File: config.mk
export PLATFORM = ihp-sg13g2
export DESIGN_NAME = fetch_pc_sequencer
export DESIGN_NICKNAME = d
export VERILOG_FILES = /design/src/rtl/fetch_pc_sequencer.sv
export SDC_FILE = /design/constraint.sdc
export NUM_CORES = 1
export LEC_CHECK = 0
export ABC_AREA = 1
export BUFFER_PORTS_ARGS = -buffer_cell sg13g2_buf_2
export CAP_MARGIN = 10
export CELL_PAD_IN_SITES_DETAIL_PLACEMENT = 1
export CELL_PAD_IN_SITES_GLOBAL_PLACEMENT = 1
export CORE_MARGIN = 20
export CORE_UTILIZATION = 35
export DETAILED_ROUTE_END_ITERATION = 7
export GPL_ROUTABILITY_DRIVEN = 0
export PLACE_DENSITY_LB_ADDON = 0.1
export SETUP_SLACK_MARGIN = 0.1
export SLEW_MARGIN = 20
export SYNTH_ARGS = -nofsm -noshare
export SYNTH_HDL_FRONTEND = slang
export SYNTH_SLANG_ARGS = --single-unit
File: constraint.sdc
create_clock -name clk -period 2.5 [get_ports clk]
set_input_delay 0.25 -clock clk [delete_from_list [all_inputs] [get_ports clk]]
set_output_delay 0.25 -clock clk [all_outputs]
set_load 0.01 [all_outputs]
File: src/rtl/fetch_pc_sequencer.sv
// Next-fetch-PC generator: priority redirect mux plus sequential PC, with a redirect
// latch that survives backend freezes and an epoch that counts applied corrections.
module fetch_pc_sequencer #(
  parameter int unsigned       PC_W     = 32,
  parameter int unsigned       NSRC     = 4,
  parameter int unsigned       INCR     = 1,
  parameter logic [PC_W-1:0]   RESET_PC = '0,
  parameter int unsigned       EPOCH_W  = 3
) (
  input  logic                   clk,
  input  logic                   reset,
  input  logic                   freeze,
  input  logic [NSRC-1:0]        src_valid,
  input  logic [NSRC*PC_W-1:0]   src_pc,
  input  logic [NSRC-1:0]        src_is_pred,
  output logic [PC_W-1:0]        pc,
  output logic                   redirect,
  output logic [EPOCH_W-1:0]     epoch,
  output logic                   pending
);

  localparam int unsigned      IDX_W   = (NSRC > 1) ? $clog2(NSRC) : 1;
  localparam logic [PC_W-1:0]  INCR_PC = PC_W'(INCR);

  typedef enum logic {
    RUN  = 1'b0,
    HELD = 1'b1
  } state_e;

  state_e             state_q, state_d;
  logic [PC_W-1:0]    pc_q, pc_d;
  logic               redirect_q, redirect_d;
  logic [EPOCH_W-1:0] epoch_q, epoch_d;
  logic [IDX_W-1:0]   lat_idx_q, lat_idx_d;
  logic [PC_W-1:0]    lat_pc_q, lat_pc_d;
  logic               lat_pred_q, lat_pred_d;

  logic               win_vld;
  logic [IDX_W-1:0]   win_idx;
  logic [PC_W-1:0]    win_pc;
  logic               win_pred;

  logic               take_new;
  logic               apply;
  logic [PC_W-1:0]    app_pc;
  logic               app_pred;

  // Scan from lowest priority upward so the lowest valid index is the last write.
  always_comb begin
    win_vld  = 1'b0;
    win_idx  = '0;
    win_pc   = '0;
    win_pred = 1'b0;
    for (int i = int'(NSRC) - 1; i >= 0; i--) begin
      if (src_valid[i]) begin
        win_vld  = 1'b1;
        win_idx  = IDX_W'(i);
        win_pc   = src_pc[i*PC_W +: PC_W];
        win_pred = src_is_pred[i];
      end
    end
  end

  always_comb begin
    state_d    = state_q;
    pc_d       = pc_q;
    redirect_d = redirect_q;
    epoch_d    = epoch_q;
    lat_idx_d  = lat_idx_q;
    lat_pc_d   = lat_pc_q;
    lat_pred_d = lat_pred_q;
    apply      = 1'b0;
    app_pc     = win_pc;
    app_pred   = win_pred;

    // Equal index also wins so a re-asserting source refreshes its own latched target.
    take_new = win_vld && ((state_q == RUN) || (win_idx <= lat_idx_q));

    if (freeze && take_new) begin
      lat_idx_d  = win_idx;
      lat_pc_d   = win_pc;
      lat_pred_d = win_pred;
    end

    unique case (state_q)
      RUN: begin
        if (!freeze) begin
          if (win_vld) begin
            apply = 1'b1;
          end else begin
            pc_d       = pc_q + INCR_PC;
            redirect_d = 1'b0;
          end
        end else if (win_vld) begin
          state_d = HELD;
        end
      end
      HELD: begin
        if (!freeze) begin
          apply   = 1'b1;
          state_d = RUN;
          if (!take_new) begin
            app_pc   = lat_pc_q;
            app_pred = lat_pred_q;
          end
        end
      end
    endcase

    if (apply) begin
      pc_d       = app_pc;
      redirect_d = app_pred;
      if (!app_pred) begin
        epoch_d = epoch_q + EPOCH_W'(1);
      end
    end
  end

  always_ff @(posedge clk) begin
    if (reset) begin
      state_q    <= RUN;
      pc_q       <= RESET_PC;
      redirect_q <= 1'b0;
      epoch_q    <= '0;
      lat_idx_q  <= '0;
      lat_pc_q   <= '0;
      lat_pred_q <= 1'b0;
    end else begin
      state_q    <= state_d;
      pc_q       <= pc_d;
      redirect_q <= redirect_d;
      epoch_q    <= epoch_d;
      lat_idx_q  <= lat_idx_d;
      lat_pc_q   <= lat_pc_d;
      lat_pred_q <= lat_pred_d;
    end
  end

  assign pc       = pc_q;
  assign redirect = redirect_q;
  assign epoch    = epoch_q;
  assign pending  = (state_q == HELD);

endmodule

==> results.md, run 1 <==
- Status: finished with violations
- Failing checks: fanout limit
- Startpoint types: flip-flop
- Core ar.: between 20000 and 25000 sq um
- Sw power: ~720 uW
- Fin. Hold Viols: 0
- Die height: 201 um
- Layout cell share with drive strength beyond 1: 0.199
- Max Freq: 446 MHz
- Synthesized area per cell: around 12 sq um
- Longest Clk Path Bufs: 2
- Commonest cells in the netlist: nand2_1 (114), o21ai_1 (112), inv_1 (102), a21oi_1 (99), dfrbpq_1 (72)
- Drt drc: 0
- Static Leakage: ~0.74 uW
- Final setup violation count: 0
- Crit-path slowest cell: dfrbpq_2
- Die area: just over 40000 sq um
- CTS Sinks: around 70
- Hold Path Class: in2reg
- First-pass GRT wire length: ~43000 um
- Yosys warns: 1
- Main combinational cell family by area after synthesis: compound AO/OA/AOI/OAI gates
- Pins Over Slew Limit: 0
- Max Cap Viol: 0
- Tapcell Cnt: 0
- Vias in the first global route: between 6000 and 7000
- Wl on Metal2: 13100 um
- Chip Width: 201 um
- Total congestion overflow: 0
- CP endpoint kind: flip-flop
- Slew margin rel.: 0.896
- P_int: between 2000 and 3000 uW
- Placed Area: between 10000 and 15000 sq um
- Peak VDD IR: ~4 mV
- Most frequent CP cell: nor3_2
- Clock Pin Slew Worst Setup and Hold Paths: around 0.030 ns
- Worst skew pair latency: ~0.30 ns
- Clock tree root buffer cell: buf_8
- Max incr delay on CP: 0.19 ns
- Mux contribution to synthesized area: 0
- Max-fanout violation count: 1
- Crit-path max FO: 6
- Synthesized instance count: 729
- Most frequent cell after synthesis: nand2_1
- Starting Density: 0.364
- Tot GR Track Use: 0.0957
- Initial antenna violation count: 0
- WP data arrival: ~2.4 ns
- WL Metal3: approximately 15000 um
- Dpl hpwl: approximately 24000 um
- Multi-input logic area: 4560 sq um
- Final min period: 2.24 ns
- Skew final: between 0.01 and 0.015 ns
- Simple logic cell fraction of the synthesized area: 0.198
- XOR/XNOR share of the synthesized area: 0.00802
- Initial DRT Pass Iterations: 4
- Synth cell types: 23
- Synth area leader: dfrbpq_1
- Switching Fraction: 0.203
- Row cnt: between 40 and 50
- Critical path type: reg2reg
- PortBufs: around 180
- Top-area cell type share of the netlist area: 0.390
- Area grow syn2layout: 35.5%
- Combinational Power Share: 0.127
- Sequential area share after synthesis: 0.390
- Largest cells by area after synthesis: dfrbpq_1 (39%), o21ai_1 (11%), a21oi_1 (9.9%), nand2_1 (9.1%), inv_1 (6.1%)
- Power density cells: around 290 nW/um^2
- Netlist Area Pre-Place: just over 9000 sq um
- Final instance area: 12300 sq um
- Required @ worst endpoint: 2.68 ns
- Via count: between 5000 and 6000
- Crit share post-route: 0.897
- Setup TNS: 0 ns
- Slew at the pin closest to its max-slew limit: 0.260 ns
- Drt total wl: between 20000 and 30000 um
- CTS tree: done
- Crit-path cells: nand3_1 -> nor3_2 -> nand4_1 -> nor3_2 -> nand4_1 -> buf_2 -> nor3_2 -> nand4_1 -> nor3_2 -> nand4_1 -> buf_2 -> nor3_2 -> buf_8 -> nand3_1 -> nand2b_2 -> nand3_1 -> a21oi_2
- Area fraction in compound gates after synthesis: 0.298
- Synth Register Bits: 72
- Routed WL per cell: about 27 um
- CTS H-tree depth: 4
- Nets@finish: 1174
- DRT iter0 DRCs: approximately 310
- RSZ-0062 raised after global routing: yes
- Number of buffers created by CTS: 17
- Largest net degree at the start of global routing: 17
- Reg power frac: 0.483
- R2r setup slk: ~0.26 ns
- # fillers: between 1500 and 2000
- Register area: 3530 sq um
- Power share of the clock group: 0.390
- Metal4 Wirelength: 272 um
- Main synth FF type: dfrbpq_1
- I/O pin count: 176
- Vias per cell: 5.55
- Final ANT Viol Nets: 0
- Ant diodes: 0
[final cells by class]
cell class | count | share of cell area
Sequential cell | 72 | 0.288
Multi-Input combinational cell | 500 | 0.372
Inverter | 102 | 0.0453
Tie cell | 72 | 0.0426
Clock inverter | 8 | 0.00355
Clock buffer | 17 | 0.0611
Timing Repair Buffer | 270 | 0.187
[kinds of logic after synthesis]
group / count (synthesis)
AO/OA/AOI/OAI: 273
XOR/XNOR: 5
buffers and inverters: 156
flip-flops: 72
other: 1
AND/OR/NAND/NOR: 222
[registers in the layout, indices dropped and copies added, names as in the netlist]
| register | count |
|---|---|
| epoch | 3 |
| lat_idx_q | 2 |
| lat_pc_q | 32 |
| lat_pred_q | 1 |
| pc | 32 |
| pending | 1 |
| redirect | 1 |
[power groups by stage]
stage               combinational, uW  sequential [uW]  clock, uW
detailed placement                446             1720          0
global route                      509             1710       1450
CTS                               448             1710       1400
finish                            450             1700       1380
global placement                  431             1710          0
floorplan                         236             1710          0
[layout by cell type (no fill, tap or decap)]
cell      synthesis  final
dfrbpq_2          0      3
dfrbpq_1         72     69
nand3b_1          3      3
buf_1            52     91
nand3_1          39     39
inv_1           102    110
o21ai_1         112    112
nor3_2            5      5
nand2b_1          5      5
buf_16            0     16
nand2_1         114    113
nand2b_2          1      1
nand2_2           0      1
nor2b_1           2      2
a21oi_1          99     99
a221oi_1         21     21
tiehi             1     72
xor2_1            2      2
a22oi_1          26     26
a21oi_2           1      1
nand4_1           5      5
a21o_1           14     14
buf_8             0      2
nor2_1           43     43
nor3_1            5      5
xnor2_1           3      3
buf_2             0    178
[per-stage QoR]
stage	total power (uW)	util	setup slack (ns)	hold slack (ns)	instances
3_5_place_dp	2160	0.455	-0.183	0.286	999
3_3_place_gp	2140	0.455	0.0227	0.279	999
2_1_floorplan	1950	-	0.120	0.269	800
4_1_cts	3550	0.491	0.104	0.0870	1032
6_report	3530	0.494	0.258	0.106	1041
5_1_grt	3670	0.494	0.0540	0.0917	1041
[layer usage]
| metal | up-vias | GRT usage | share of wire |
|---|---|---|---|
| Metal1 | 3067 | - | - |
| Metal2 | 2646 | 0.203 | 0.46 |
| Metal3 | 62 | 0.181 | 0.53 |
| Metal4 | 0 | 0 | 0.0095 |
| Metal5 | - | 0 | 0 |
[critical path, delay by kind of cell, from the launching register on]
kind,cells,cell delay (ns)
AO/OA/AOI/OAI,1,0.07
AND/OR/NAND/NOR,13,1.53
flip-flops,1,0.19
buffers and inverters,3,0.33
[final timing paths]
| path | endpoint | depth (start not counted) | from |
|---|---|---|---|
| max | pc[31] | 17 | pc[1] |
| min | epoch[0] | 2 | reset |
| max reg2reg | pc[31] | 17 | pc[1] |
| min reg2reg | lat_pc_q[28] | 2 | lat_pc_q[28] |
[repair_timing]
item / in CTS / in global routing
endpoints found under the setup margin: 9 / 9
setup buffers: 8 / 9
pin swaps: 6 / 10
gates resized for setup: 0 / 5
hold buffers: 0 / 0
No activity file was read; power rests on OpenSTA's default activity.
==> inputs of run 2 (changes only) <==
- PLACE_DENSITY: default -> 0.87
- PLACE_DENSITY_LB_ADDON: 0.1 -> default
==> run 2 against run 1 <==
  * The flow still finishes with violations (fanout limit)
  * Clock power hardly changed
  * Global-route usage up 0.059 points
  * Sequential share of layout area is 0.44 points lower
  * Worst hold slack better by 0.0067 ns
  * Non-clock buffer count rose by 16
  * Final cell count grew 1.5%
  * Critical path type unchanged
  * Largest cell class unchanged
  * Largest power group unchanged
==> results.md, run 2 (synthesis gave the netlist of run 1 again) <==
- Reg-to-reg endpoint: pc[31]
- Dpl hpwl: 23200 um (-3.2%)
- Crit-path max FO: 5 (-1)
- Most frequent cells in the layout: buf_2 (179), o21ai_1 (112), nand2_1 (110), inv_1 (107), buf_1 (103)
- Critical Path Source: pc[0]
- Failing checks: fanout limit
- Critical path type: reg2reg
- Combinational Power Share: 0.129 (+0.002)
- Number of buffers created by CTS: 17 (unchanged)
- Power density cells: 285 nW/um^2 (-1.1%)
- Bufs and invs on worst path: 2 (-1)
- Slew at the pin closest to its max-slew limit: 0.360 ns (+0.100 ns)
- RSZ-0062 raised after global routing: yes
- Most frequent CP cell: nor3_2
- Sw power: 731 uW (+2.1%)
- Final ANT Viol Nets: 0 (unchanged)
- Required @ worst endpoint: 2.67 ns (about the same)
- Power share of the clock group: 0.390 (about the same)
- Max incr delay on CP: 0.20 ns (about the same)
- CTS tree: done
- Drt drc: 0 (unchanged)
- Longest Clk Path Bufs: 2 (unchanged)
- Total congestion overflow: 0 (unchanged)
- Vias per cell: 5.59 (+0.75%)
- CTS H-tree depth: 4 (unchanged)
- Tot GR Track Use: 0.0963 (+0.000586)
- Max-fanout violation count: 1 (unchanged)
- Post-CTS Hold Fix Bufs: 0 (unchanged)
- Via count: 5908 (+2.3%)
- Largest net degree at the start of global routing: 17 (unchanged)
- Die area: 40300 sq um (unchanged)
- Initial antenna violation count: 0 (unchanged)
- Core ar.: 24800 sq um (unchanged)
- Die height: 201 um (unchanged)
- Crit-path leading delay family: simple AND/OR/NAND/NOR gates
- Startpoint types: flip-flop
- First-pass GRT wire length: 43700 um (+1.5%)
- R2r setup slk: 0.02 ns (-0.24 ns)
- Reg power frac: 0.481 (-0.002)
- Layout Cells excl Fill: 1057 (+1.5%)
- CP endpoint kind: flip-flop
- Tapcell Cnt: 0 (unchanged)
- Starting Density: 0.364 (unchanged)
- Vias in the first global route: 6259 (unchanged)
- # fillers: 1915 (-0.21%)
- Slew margin rel.: 0.856 (-0.0400)
- Most common cell after layout, fill and taps aside: buf_2
- Clock tree root buffer cell: buf_8
- Power Total: 3550 uW (+0.41%)
- I/O pin count: 176 (unchanged)
- Layout cell share with drive strength beyond 1: 0.207 (+0.00834)
- Worst skew pair latency: 0.30 ns (about the same)
- Skew final: 0.00706 ns (-0.00295 ns)
- Max Cap Viol: 0 (unchanged)
- Drt total wl: 29500 um (+3.0%)
- Setup TNS: 0 ns (unchanged)
- Crit share post-route: 0.993 (+0.0959)
- DRT iter0 DRCs: 242 (-21%)
- PortBufs: 175 (unchanged)
- Chip Width: 201 um (unchanged)
- Clock Pin Slew Worst Setup and Hold Paths: 0.03 ns (about the same)
- Routed WL per cell: 27.9 um (+1.4%)
- Ant diodes: 0 (unchanged)
- Status: finished with violations
- Crit-path cells: nand3_1 -> nor3_2 -> nand4_1 -> nor3_2 -> nand4_1 -> buf_1 -> nor3_2 -> nand4_1 -> nor3_2 -> nand4_1 -> buf_2 -> nor3_2 -> nand3_1 -> nand2b_2 -> nand3_1 -> a21oi_2
- Row cnt: 41 (unchanged)
- CTS Sinks: 72 (unchanged)
- Fin. Hold Viols: 0 (unchanged)
- Area grow syn2layout: 37.6%
- Final min period: 2.48 ns (+0.240 ns)
- Hold Path Class: in2reg
- Pins Over Slew Limit: 0 (unchanged)
- Max Freq: 403 MHz (-9.7%)
- Placed Cells: 996 (-0.30%)
- Critical path depth: 16 (-1)
- Static Leakage: 0.724 uW (-2.0%)
- Initial DRT Pass Iterations: 4 (unchanged)
- Switching Fraction: 0.206 (+0.00333)
- Worst reg2reg startpoint: pc[0]
- Peak VDD IR: 4.70 mV (+17%)
- Crit-path slowest cell: nand4_1
- Nets@finish: 1190 (+1.4%)
- R2R depth: 16 (-1)
- Crit path to: pc[31]
- P_int: 2810 uW (about the same)
- Final setup violation count: 0 (unchanged)
- WP data arrival: 2.66 ns (+0.23 ns)
[run 2: metrics by stage]
step / util / area (sq um) / hold slack [ns] / setup WS, ns
finish: 0.501 / 12500 / 0.113 / 0.0180
global route: 0.501 / 12500 / 0.0970 / -0.174
CTS: 0.492 / 12200 / 0.0944 / 0.142
detailed placement: 0.455 / 11300 / 0.285 / -0.146
global placement: 0.455 / 11300 / 0.279 / 0.000335
floorplan: - / 9570 / 0.269 / 0.120
[run 2: how the worst min path moves through the flow]
stage,cells after the start,from,to
floorplan,2,lat_pc_q[18],lat_pc_q[18]
global placement,2,lat_pc_q[26],lat_pc_q[26]
detailed placement,2,lat_pc_q[24],lat_pc_q[24]
CTS,2,reset,redirect
global route,2,reset,redirect
finish,2,reset,redirect
[run 2: power by group through the flow]
stage          combinational [uW]  sequential (uW)  clock (uW)
6_report                      458             1710        1380
5_1_grt                       518             1710        1450
4_1_cts                       451             1700        1410
3_5_place_dp                  447             1720           0
3_3_place_gp                  432             1710           0
2_1_floorplan                 236             1710           0
[run 2: layout make-up]
cell class              count  area [sq um]  area share
multi-input cells         500          4580       0.368
flip-flops and latches     72          3530       0.284
repair buffers            286          2470       0.198
clock buffers              17           749      0.0602
inverters                 102           561      0.0450
tie cells                  72           523      0.0420
clock inverters             8          43.5     0.00350
[run 2: metal layers]
| metal | wire length, um | GRT usage |
|---|---|---|
| Metal3 | 14600 | 0.171 |
| Metal5 | 0 | 0 |
| Metal4 | 570 | 0.000665 |
| Metal2 | 14300 | 0.217 |
[run 2: what timing repair did]
action,4_1_cts,5_1_grt
setup buffers,19,17
endpoints found under the hold margin,0,0
setup endpoints to repair,9,13
gates resized for setup,0,23
pin swaps,4,17
[run 2: worst register-to-register path, delay by kind of cell (launching register included)]
family / cells / stage delay, ns
flops: 1 / 0.19
compound gates: 1 / 0.08
buf+inv: 2 / 0.22
simple gates: 13 / 1.86
